## src/rtl/matrix_pkg.sv

```systemverilog
// matrix_pkg: MAX7219 register map, display geometry and scroll FSM states
package matrix_pkg;

    localparam logic [7:0] REG_NOOP      = 8'h00;
    localparam logic [7:0] REG_DECODE    = 8'h09;
    localparam logic [7:0] REG_INTENSITY = 8'h0A;
    localparam logic [7:0] REG_SCANLIM   = 8'h0B;
    localparam logic [7:0] REG_SHUTDOWN  = 8'h0C;
    localparam logic [7:0] REG_TEST      = 8'h0F;

    localparam int NUM_MODULES = 4;
    localparam int ROWS        = 8;
    localparam int VIS_COLS    = 32;

    typedef enum logic [1:0] {INIT_SEND, WAIT_TICK, BUILD, SEND} scroll_state_t;

    // Message contents: column c shows the bit pattern of c
    function automatic logic [7:0] msg_col(input logic [7:0] c);
        return c;
    endfunction

    // Configuration word for row slot r of the init frame
    function automatic logic [15:0] init_word(input int r, input logic [3:0] intensity);
        return r == 0 ? {REG_DECODE, 8'h00} :
               r == 1 ? {REG_INTENSITY, 4'h0, intensity} :
               r == 2 ? {REG_SCANLIM, 8'h07} :
               r == 3 ? {REG_SHUTDOWN, 8'h01} :
               r == 4 ? {REG_TEST, 8'h00} : {REG_NOOP, 8'h00};
    endfunction

endpackage

```

## src/rtl/matrix_msg_rom.sv

```systemverilog
// matrix_msg_rom: message column ROM with one-cycle registered read
module matrix_msg_rom import matrix_pkg::*; #(
    parameter int MSG_COLS = 64,
    parameter int AW = $clog2(MSG_COLS)
) (
    input  logic          clk_9m,
    input  logic [AW-1:0] addr,
    output logic [7:0]    col
);

    // Registered lookup of the addressed column byte
    always_ff @(posedge clk_9m)
        col <= msg_col(8'(addr));

endmodule

```

## src/rtl/matrix_scroll_pg.sv

```systemverilog
// matrix_scroll_pg: builds scrolling 4x8x8 frames and hands them to the serial core
module matrix_scroll_pg import matrix_pkg::*; #(
    parameter int         TICK_DIV  = 900000,
    parameter int         MSG_COLS  = 64,
    parameter logic [3:0] INTENSITY = 4'h8
) (
    input  logic                 clk_9m,
    input  logic                 rst,
    input  logic                 scroll_en,
    input  logic                 send_done,
    output logic                 en,
    output logic [ROWS-1:0][63:0] data
);

    localparam int AW = $clog2(MSG_COLS);
    localparam int TW = $clog2(TICK_DIV);
    localparam logic [5:0] LAST = 6'(VIS_COLS + 1);

    scroll_state_t state;
    logic [TW-1:0] tick_cnt;
    logic tick;
    logic pending;
    logic [AW-1:0] offset;
    logic [AW-1:0] rom_addr;
    logic [AW:0] sum;
    logic [5:0] cnt;
    logic [4:0] k;
    logic [7:0] rom_col;
    logic [VIS_COLS-1:0] stage [ROWS];
    logic [ROWS-1:0][63:0] frame;
    logic [ROWS-1:0][63:0] init_frame;

    assign tick = tick_cnt == TW'(TICK_DIV - 1);
    assign sum = (AW+1)'(offset) + (AW+1)'(cnt);
    assign rom_addr = AW'(sum >= (AW+1)'(MSG_COLS) ? sum - (AW+1)'(MSG_COLS) : sum);
    assign k = 5'(cnt - 6'd1);

    matrix_msg_rom #(.MSG_COLS(MSG_COLS)) rom (
        .clk_9m (clk_9m),
        .addr   (rom_addr),
        .col    (rom_col)
    );

    // Assemble the config frame and the image frame (row address byte + staged pixels)
    always_comb begin
        for (int r = 0; r < ROWS; r++)
            for (int m = 0; m < NUM_MODULES; m++) begin
                init_frame[r][16*m +: 16] = init_word(r, INTENSITY);
                frame[r][16*m +: 16] = {8'(r + 1), stage[r][8*m +: 8]};
            end
    end

    // Free-running scroll tick divider
    always_ff @(posedge clk_9m or posedge rst)
        if (rst) tick_cnt <= '0;
        else tick_cnt <= tick ? '0 : tick_cnt + 1'b1;

    // Stage returned columns; column k lands at bit k^7 so each module byte is msb-left
    always_ff @(posedge clk_9m)
        if (state == BUILD && cnt != 6'd0 && cnt <= 6'(VIS_COLS))
            for (int r = 0; r < ROWS; r++)
                stage[r][{k[4:3], ~k[2:0]}] <= rom_col[r];

    // Frame sequencing: init frame, then tick-paced build/send with one-deep tick pending
    always_ff @(posedge clk_9m or posedge rst)
        if (rst) begin
            state   <= INIT_SEND;
            en      <= 1'b0;
            data    <= '0;
            offset  <= '0;
            pending <= 1'b0;
            cnt     <= '0;
        end else begin
            if (tick && state != WAIT_TICK) pending <= 1'b1;
            case (state)
                INIT_SEND:
                    if (!en) begin
                        en   <= 1'b1;
                        data <= init_frame;
                    end else if (send_done) begin
                        en    <= 1'b0;
                        state <= WAIT_TICK;
                    end
                WAIT_TICK:
                    if (tick || pending) begin
                        pending <= 1'b0;
                        cnt     <= '0;
                        state   <= BUILD;
                    end
                BUILD: begin
                    cnt <= cnt + 1'b1;
                    if (cnt == LAST) begin
                        data  <= frame;
                        en    <= 1'b1;
                        state <= SEND;
                    end
                end
                SEND:
                    if (send_done) begin
                        en <= 1'b0;
                        if (scroll_en) offset <= offset == AW'(MSG_COLS - 1) ? '0 : offset + 1'b1;
                        state <= WAIT_TICK;
                    end
                default: state <= INIT_SEND;
            endcase
        end

endmodule
```

## config.mk

```make
export PLATFORM = asap7
export DESIGN_NAME = matrix_scroll_pg
export DESIGN_NICKNAME = d
export VERILOG_FILES = /design/src/rtl/matrix_pkg.sv /design/src/rtl/matrix_msg_rom.sv /design/src/rtl/matrix_scroll_pg.sv
export SDC_FILE = /design/constraint.sdc
export NUM_CORES = 1
export LEC_CHECK = 0
export BUFFER_PORTS_ARGS = -buffer_cell BUFx2_ASAP7_75t_R
export CORE_MARGIN = 1
export CORE_UTILIZATION = 59
export CORNER = TC
export CTS_CLUSTER_SIZE = 24
export DETAILED_ROUTE_END_ITERATION = 8
export PLACE_DENSITY = 0.88
export SLEW_MARGIN = 20
export SYNTH_ARGS = -nofsm -noshare
export SYNTH_HDL_FRONTEND = slang
export SYNTH_SLANG_ARGS = --single-unit
```

## constraint.sdc

```tcl
# times in ps, capacitances in fF
create_clock -name clk_9m -period 1280 [get_ports clk_9m]
set_input_delay 256 -clock clk_9m [delete_from_list [all_inputs] [get_ports clk_9m]]
set_output_delay 256 -clock clk_9m [all_outputs]
set_load 0.5 [all_outputs]
```

==> results.toml, run 1 <==
[place]
gp_congestion = 0.5793
portBuffers = 272
dp_hpwl_um = 4081

[synth]
synthTopCellsByArea = "DFFASRHQNx1 32%, DFFHQNx1 21%, BUFx2 10%"
yosysTopAreaCell = "DFFASRHQNx1"
synth_area_per_cell_um2 = 0.1487
synth_flop_cell = "DFFASRHQNx1"
synth_seq_cells = 429
synth_top_area_share = 0.3161
syn_area_um2 = 277.0
synthCells = 1863
ys_types = 43
yosysSeqAreaShare = 0.5246
synth_async_sr_flop_share = 0.5385
yosysWarnings = 1

[clock_network]
ctsResizeCount = 0
numCtsBuffers = 22
cts_max_path_buffers = 3
cts_sinks = 429
clock_latency_ps = 95
cts_tree = "done"
ctsHoldBuffers = 0
cts.reportedPaths.clkPinSlew_ps = 19
postCtsSetupBuffers = 0
htreeDepth = 1
cts-root-buf = "BUFx8"

[setup_path]
critPathKind = "reg -> reg"
path_max_fanout = 48
crit_path_top_delay_cell = "DFFASRHQNx1"
arrival_ps = 631
rr_worst_depth = 6
cp-end-kind = "flip-flop"
startpoint_type = "flip-flop"
r2r_end = "data[240]"
cp_cell_sequence = "AND2x2, AND5x2, AO21x2, BUFx6f, BUFx24, OA22x2"
r2r_start = "cnt[4]"
cp_data_required_time_ps = 1354
ff2ff_setup_slack_ps = 723
crit_path_max_incr_delay_ps = 122

[sta]
fmax_mhz = 1795
tightest_slew_ps = 455.9
fin_skew_ps = 10.50
setup_viol = 0
slew_viol_final = 65
fin_crit_ps = 557.2
hold_ws_ps = 46.78
rsz0062_at_grt = "no"
max_slew_margin = -0.4247
fin_setup_tns_ps = 0
finalCritPeriodShare = 0.4353
hold_viol = 0

[global_routing]
grt_util_all_layers = 0.1177
grt_first_pass_wirelength_um = 8641
m2_usage = 0.2640
grt_busiest_layer = "M2"
grt_overflow_total = 0
use_m3 = 0.2494
grt_start_max_net_pins = 111
grt_pass1_vias = 15780
use_m4 = 0.03685

[floorplanning]
dieArea_um2 = 560.1
start_util = 0.6012
ios = 517
fp.dieW_um = 23.67
rows = 79
core_um2 = 460.7
fp.dieH_um = 23.67

[drt]
routed_wl_um = 5684
wire_per_inst_um = 2.376
viasPerCell = 7.266
drcViolationCount = 0
num_vias = 17380
ant_nets = 0
drt_first_pass_iters = 4
first_iter_violations = 518

[power_and_ir_drop]
p_comb_frac = 0.099
p_leak_nw = 224.0
netSwitchingFraction = 0.2748
p_per_area_mw_per_mm2 = 2468
seqPwrFrac = 0.552
switching_power_uw = 203.5
ir_worst_vdd_mv = 1.724
power_frac_clock = 0.349
intPower_uw = 537.0

[run_status]
failed_checks = "max-slew violations"
outcome = "complete, but fails checks"

[job]
maxCapViolCount = 0

[finish]
seqCellArea_um2 = 145.3
fillers = 2131
diodes = 0
area_delta_synth_final_pct = 8.348
multi_input_area_um2 = 89.11
nets = 2224
drive_above_1_share = 0.2171

[hold_path]
min_from = "stage[0][17]"
holdPathStages = 1
hp-class = "reg -> reg"
min_to = "data[33]"
==> worst max-delay path by stage <==
stage                 to      start
6_report       data[240]     cnt[4]
5_1_grt        data[240]     cnt[4]
4_1_cts        data[491]  data[377]
3_5_place_dp    data[56]     cnt[4]
3_3_place_gp    data[56]     cnt[4]
2_1_floorplan     cnt[0]        rst
==> synth_stat cells, types with 5 or more instances <==
master and instances:
OAI21x1 14, BUFx3 28, OAI22x1 168, BUFx6f 6
XNOR2x2 12, XOR2x2 11, BUFx4f 11, AO21x1 7
BUFx2 386, AO32x1 6, INVx1 220, AOI21x1 173
AND3x1 130, AND4x1 5, AOI22x1 21, NAND2x1 48
AND2x2 60, OR4x1 16, AND5x1 5, DFFHQNx1 198
OR3x1 13, OR2x2 10, NOR2x1 12, OA21x2 37
DFFASRHQNx1 231, OR5x1 7
==> cell usage in the layout, fill, tap and decap left out, drive strengths merged, types with 17 or more instances in the layout <==
master / n
BUF: 326
TIELO: 244
DFFASRHQN: 231
TIEHI: 231
INV: 225
DFFHQN: 198
AOI21: 173
OAI22: 168
AND3: 130
AND2: 62
NAND2: 50
OA21: 37
AOI22: 21
OR4: 17
==> worst max-delay path, delay by kind of cell (launching register included) <==
kind / cells / cell delay, ps
DFF: 1 / 122
AOI/OAI and AO/OA: 2 / 135
and+or+nand+nor: 2 / 101
buffers and inverters: 2 / 111
==> logic make-up (layout without fill, tap and decap cells) <==
logic type,after synthesis,count (layout),synth area share
other,2,475,0.0003158
AOI/OAI and AO/OA,435,435,0.2012
buffers and inverters,653,551,0.1534
and+or+nand+nor,316,316,0.1045
DFF,429,429,0.5246
xor gates and xnor gates,23,23,0.01332
adders and majority gates,5,5,0.002632
==> state kept, by name (all words and copies together), names as in the netlist <==
| register | cells |
|---|---|
| cnt | 6 |
| data | 195 |
| en | 1 |
| offset | 6 |
| pending | 1 |
| rom.col | 6 |
| stage | 192 |
| state | 2 |
| tick_cnt | 20 |
==> per-layer routing <==
layer  part of all wire  wire length, um
M6                    0                0
M2                 0.31             1777
M3                 0.50             2867
M4                 0.14              789
M5                0.044              250
M7                    0                0
==> area by class of cell <==
type,count,share of cell area
clock inverter,3,0.0009716
sequential,429,0.4842
multi-input combinational,779,0.2969
tap,158,0.01535
inverter,222,0.03265
clock buffer,36,0.02687
tie,475,0.06923
timing repair buffer,290,0.07384
==> metrics by stage <==
step | utilization | std cells | cell area [um2] | power (mW) | setup WS (ps)
after floorplan | - | 2336 | 297.7 | 0.4767 | 388.3
after global placement | 0.6310 | 2348 | 290.7 | 0.4890 | 767.8
after detailed placement | 0.6317 | 2350 | 291.0 | 0.4906 | 755.8
after CTS | 0.6498 | 2389 | 299.4 | 0.7409 | 748.7
after global routing | 0.6514 | 2392 | 300.1 | 0.7580 | 718.8
final | 0.6514 | 2392 | 300.1 | 0.7408 | 722.8
==> power groups by stage <==
stage	Sequential [mW]	Combinational (mW)	Clock [mW]
floorplan	0.408	0.0686	0
global placement	0.418	0.0714	0
detailed placement	0.418	0.0726	0
CTS	0.409	0.0729	0.259
global route	0.410	0.0785	0.270
finish	0.409	0.0734	0.259
Note: power is estimated with default switching activity, not from simulation.
==> run 2: changes to the inputs <==
- CORE_UTILIZATION: 59 -> 55
- PLACE_DENSITY: 0.88 -> 0.83
- clock period: 1280 -> 540 ps (I/O delays scaled with it)
==> run 2 against run 1 <==
The run now ends clean. Design area is 0.25% higher. Total power is 140% higher. Via count is 1.0% higher. Non-clock buffer count is 8 higher. Critical path depth stayed put. Die area is 6.6% higher. Register-to-register slack worse by 650 ps. Fmax is 19% higher. Flip-flop and latch count stayed put. Critical endpoint is now data[112]. Global-route usage is 0.55 points lower.
==> results.toml, run 2 (synthesis gave the netlist of run 1 again) <==
[sta]
hold_ws_ps = 25.67
finalCritPeriodShare = 0.8686
rsz0062_at_grt = "no"
setup_viol = 0
hold_viol = 0
fin_crit_ps = 469.0
fin_setup_tns_ps = 0
slew_viol_final = 0
fin_skew_ps = 10.89
fmax_mhz = 2132
max_slew_margin = 0.3451
tightest_slew_ps = 209.6

[drt]
wire_per_inst_um = 2.399
routed_wl_um = 5775
drt_first_pass_iters = 4
first_iter_violations = 494
wl_m3_um = 2832
viasPerCell = 7.295
m2_length_um = 1934
ant_nets = 0
drcViolationCount = 0
num_vias = 17560
wl_m4_um = 732

[setup_path]
r2r_start = "cnt[4]"
crit_path_top_delay_cell = "DFFASRHQNx1"
cp-end-kind = "flip-flop"
cp_cell_sequence = "BUFx3, AND2x2, AND5x2, AND2x2, NOR2x2, AO32x1"
path_max_fanout = 22
startpoint_type = "flip-flop"
cp_data_required_time_ps = 623
crit_path_max_incr_delay_ps = 92
rr_worst_depth = 6
arrival_ps = 552
ff2ff_setup_slack_ps = 71
crit_top_cell = "AND2x2"
crit_start = "cnt[4]"
critPathKind = "reg -> reg"
r2r_end = "data[112]"
crit_end = "data[112]"

[finish]
fin_area_um2 = 300.9
diodes = 0
multi_input_area_um2 = 89.11
largest_register_ffs = 195
area_delta_synth_final_pct = 8.617
final_cell_mix = "282 x BUFx2, 244 x TIELOx1, 231 x DFFASRHQNx1, 231 x TIEHIx1, 219 x INVx1"
seqCellArea_um2 = 145.3
final_common_cell = "BUFx2"
nets = 2232
fillers = 2372
top_register = "data"
drive_above_1_share = 0.2202

[place]
gp_congestion = 0.5965
portBuffers = 272
place_area_um2 = 292.5
dp_hpwl_um = 4201

[clock_network]
htreeDepth = 1
numCtsBuffers = 22
ctsResizeCount = 0
cts-root-buf = "BUFx8"
cts_max_path_buffers = 3
clock_latency_ps = 96
ctsHoldBuffers = 0
cts_sinks = 429
cts.reportedPaths.clkPinSlew_ps = 19
cts_tree = "done"
postCtsSetupBuffers = 0

[global_routing]
grt_util_all_layers = 0.1121
grt_overflow_total = 0
grt_first_pass_wirelength_um = 8711
grt_start_max_net_pins = 81
grt_pass1_vias = 16100

[run_status]
outcome = "complete, no violations"

[power_and_ir_drop]
p_per_area_mw_per_mm2 = 5798
ir_worst_vdd_mv = 2.715
power_mw = 1.744
p_leak_nw = 224.8

[floorplanning]
fp.dieH_um = 24.44
ios = 517
rows = 82
dieArea_um2 = 597.4
fp.dieW_um = 24.44
start_util = 0.5583
core_um2 = 496.2

[job]
maxCapViolCount = 0

[hold_path]
hp-class = "in -> async"
-- run 2: cell types whose count changed in the layout (fill, tap and decap cells not counted), sizes merged --
cell / before / now
BUF: 326 / 331
INV: 225 / 228
CKINVDC: 0 / 1
-- run 2: critical path: cells and delay by family (launching register included) --
kind | cells | cell delay, ps
AO/OA/AOI/OAI | 1 | 56
buffers and inverters | 1 | 43
flip-flops | 1 | 92
AND/OR/NAND/NOR | 4 | 257
-- run 2: power breakdown --
| part | leakage [nW] | switching, mW | internal [mW] | total (mW) |
|---|---|---|---|---|
| registers | 85.1 | 0.0789 | 0.889 | 0.968 |
| logic | 128 | 0.0946 | 0.0777 | 0.172 |
| clock network | 12.1 | 0.315 | 0.289 | 0.604 |
| total | 225 | 0.489 | 1.26 | 1.74 |
-- run 2: how the worst min path moves through the flow --
stage | start | slack, ps | cells past startpoint | to
2_1_floorplan | stage[0][89] | 50 | 1 | data[177]
3_3_place_gp | stage[0][57] | 51 | 1 | data[113]
3_5_place_dp | stage[0][57] | 51 | 1 | data[113]
4_1_cts | send_done | 27 | 2 | en
5_1_grt | send_done | 25 | 2 | en
6_report | rst | 26 | 2 | data[52]
-- run 2: area by class of cell --
class	instances	area share
Sequential cell	429	0.4830
Multi-Input combinational cell	779	0.2962
Timing Repair Buffer	298	0.07560
Tie cell	475	0.06906
Inverter	222	0.03266
Clock buffer	33	0.02476
Tap cell	164	0.01590
Clock inverter	7	0.002859
-- run 2: routing by layer --
layer	track usage	up-vias	part of all wire
M4	0.03340	344	0.13
M2	0.2590	9659	0.33
M5	0.02632	0	0.048
M7	0	-	0
M1	-	6078	-
M6	0	0	0
M3	0.2310	1477	0.49
-- run 2: per-stage QoR --
step,util,setup WS [ps],cells
after global placement,0.5896,98.99,2367
after detailed placement,0.5896,89.45,2367
after floorplan,-,122.4,2336
final,0.6064,70.98,2407
after global routing,0.6064,65.65,2407
after CTS,0.6064,81.44,2407
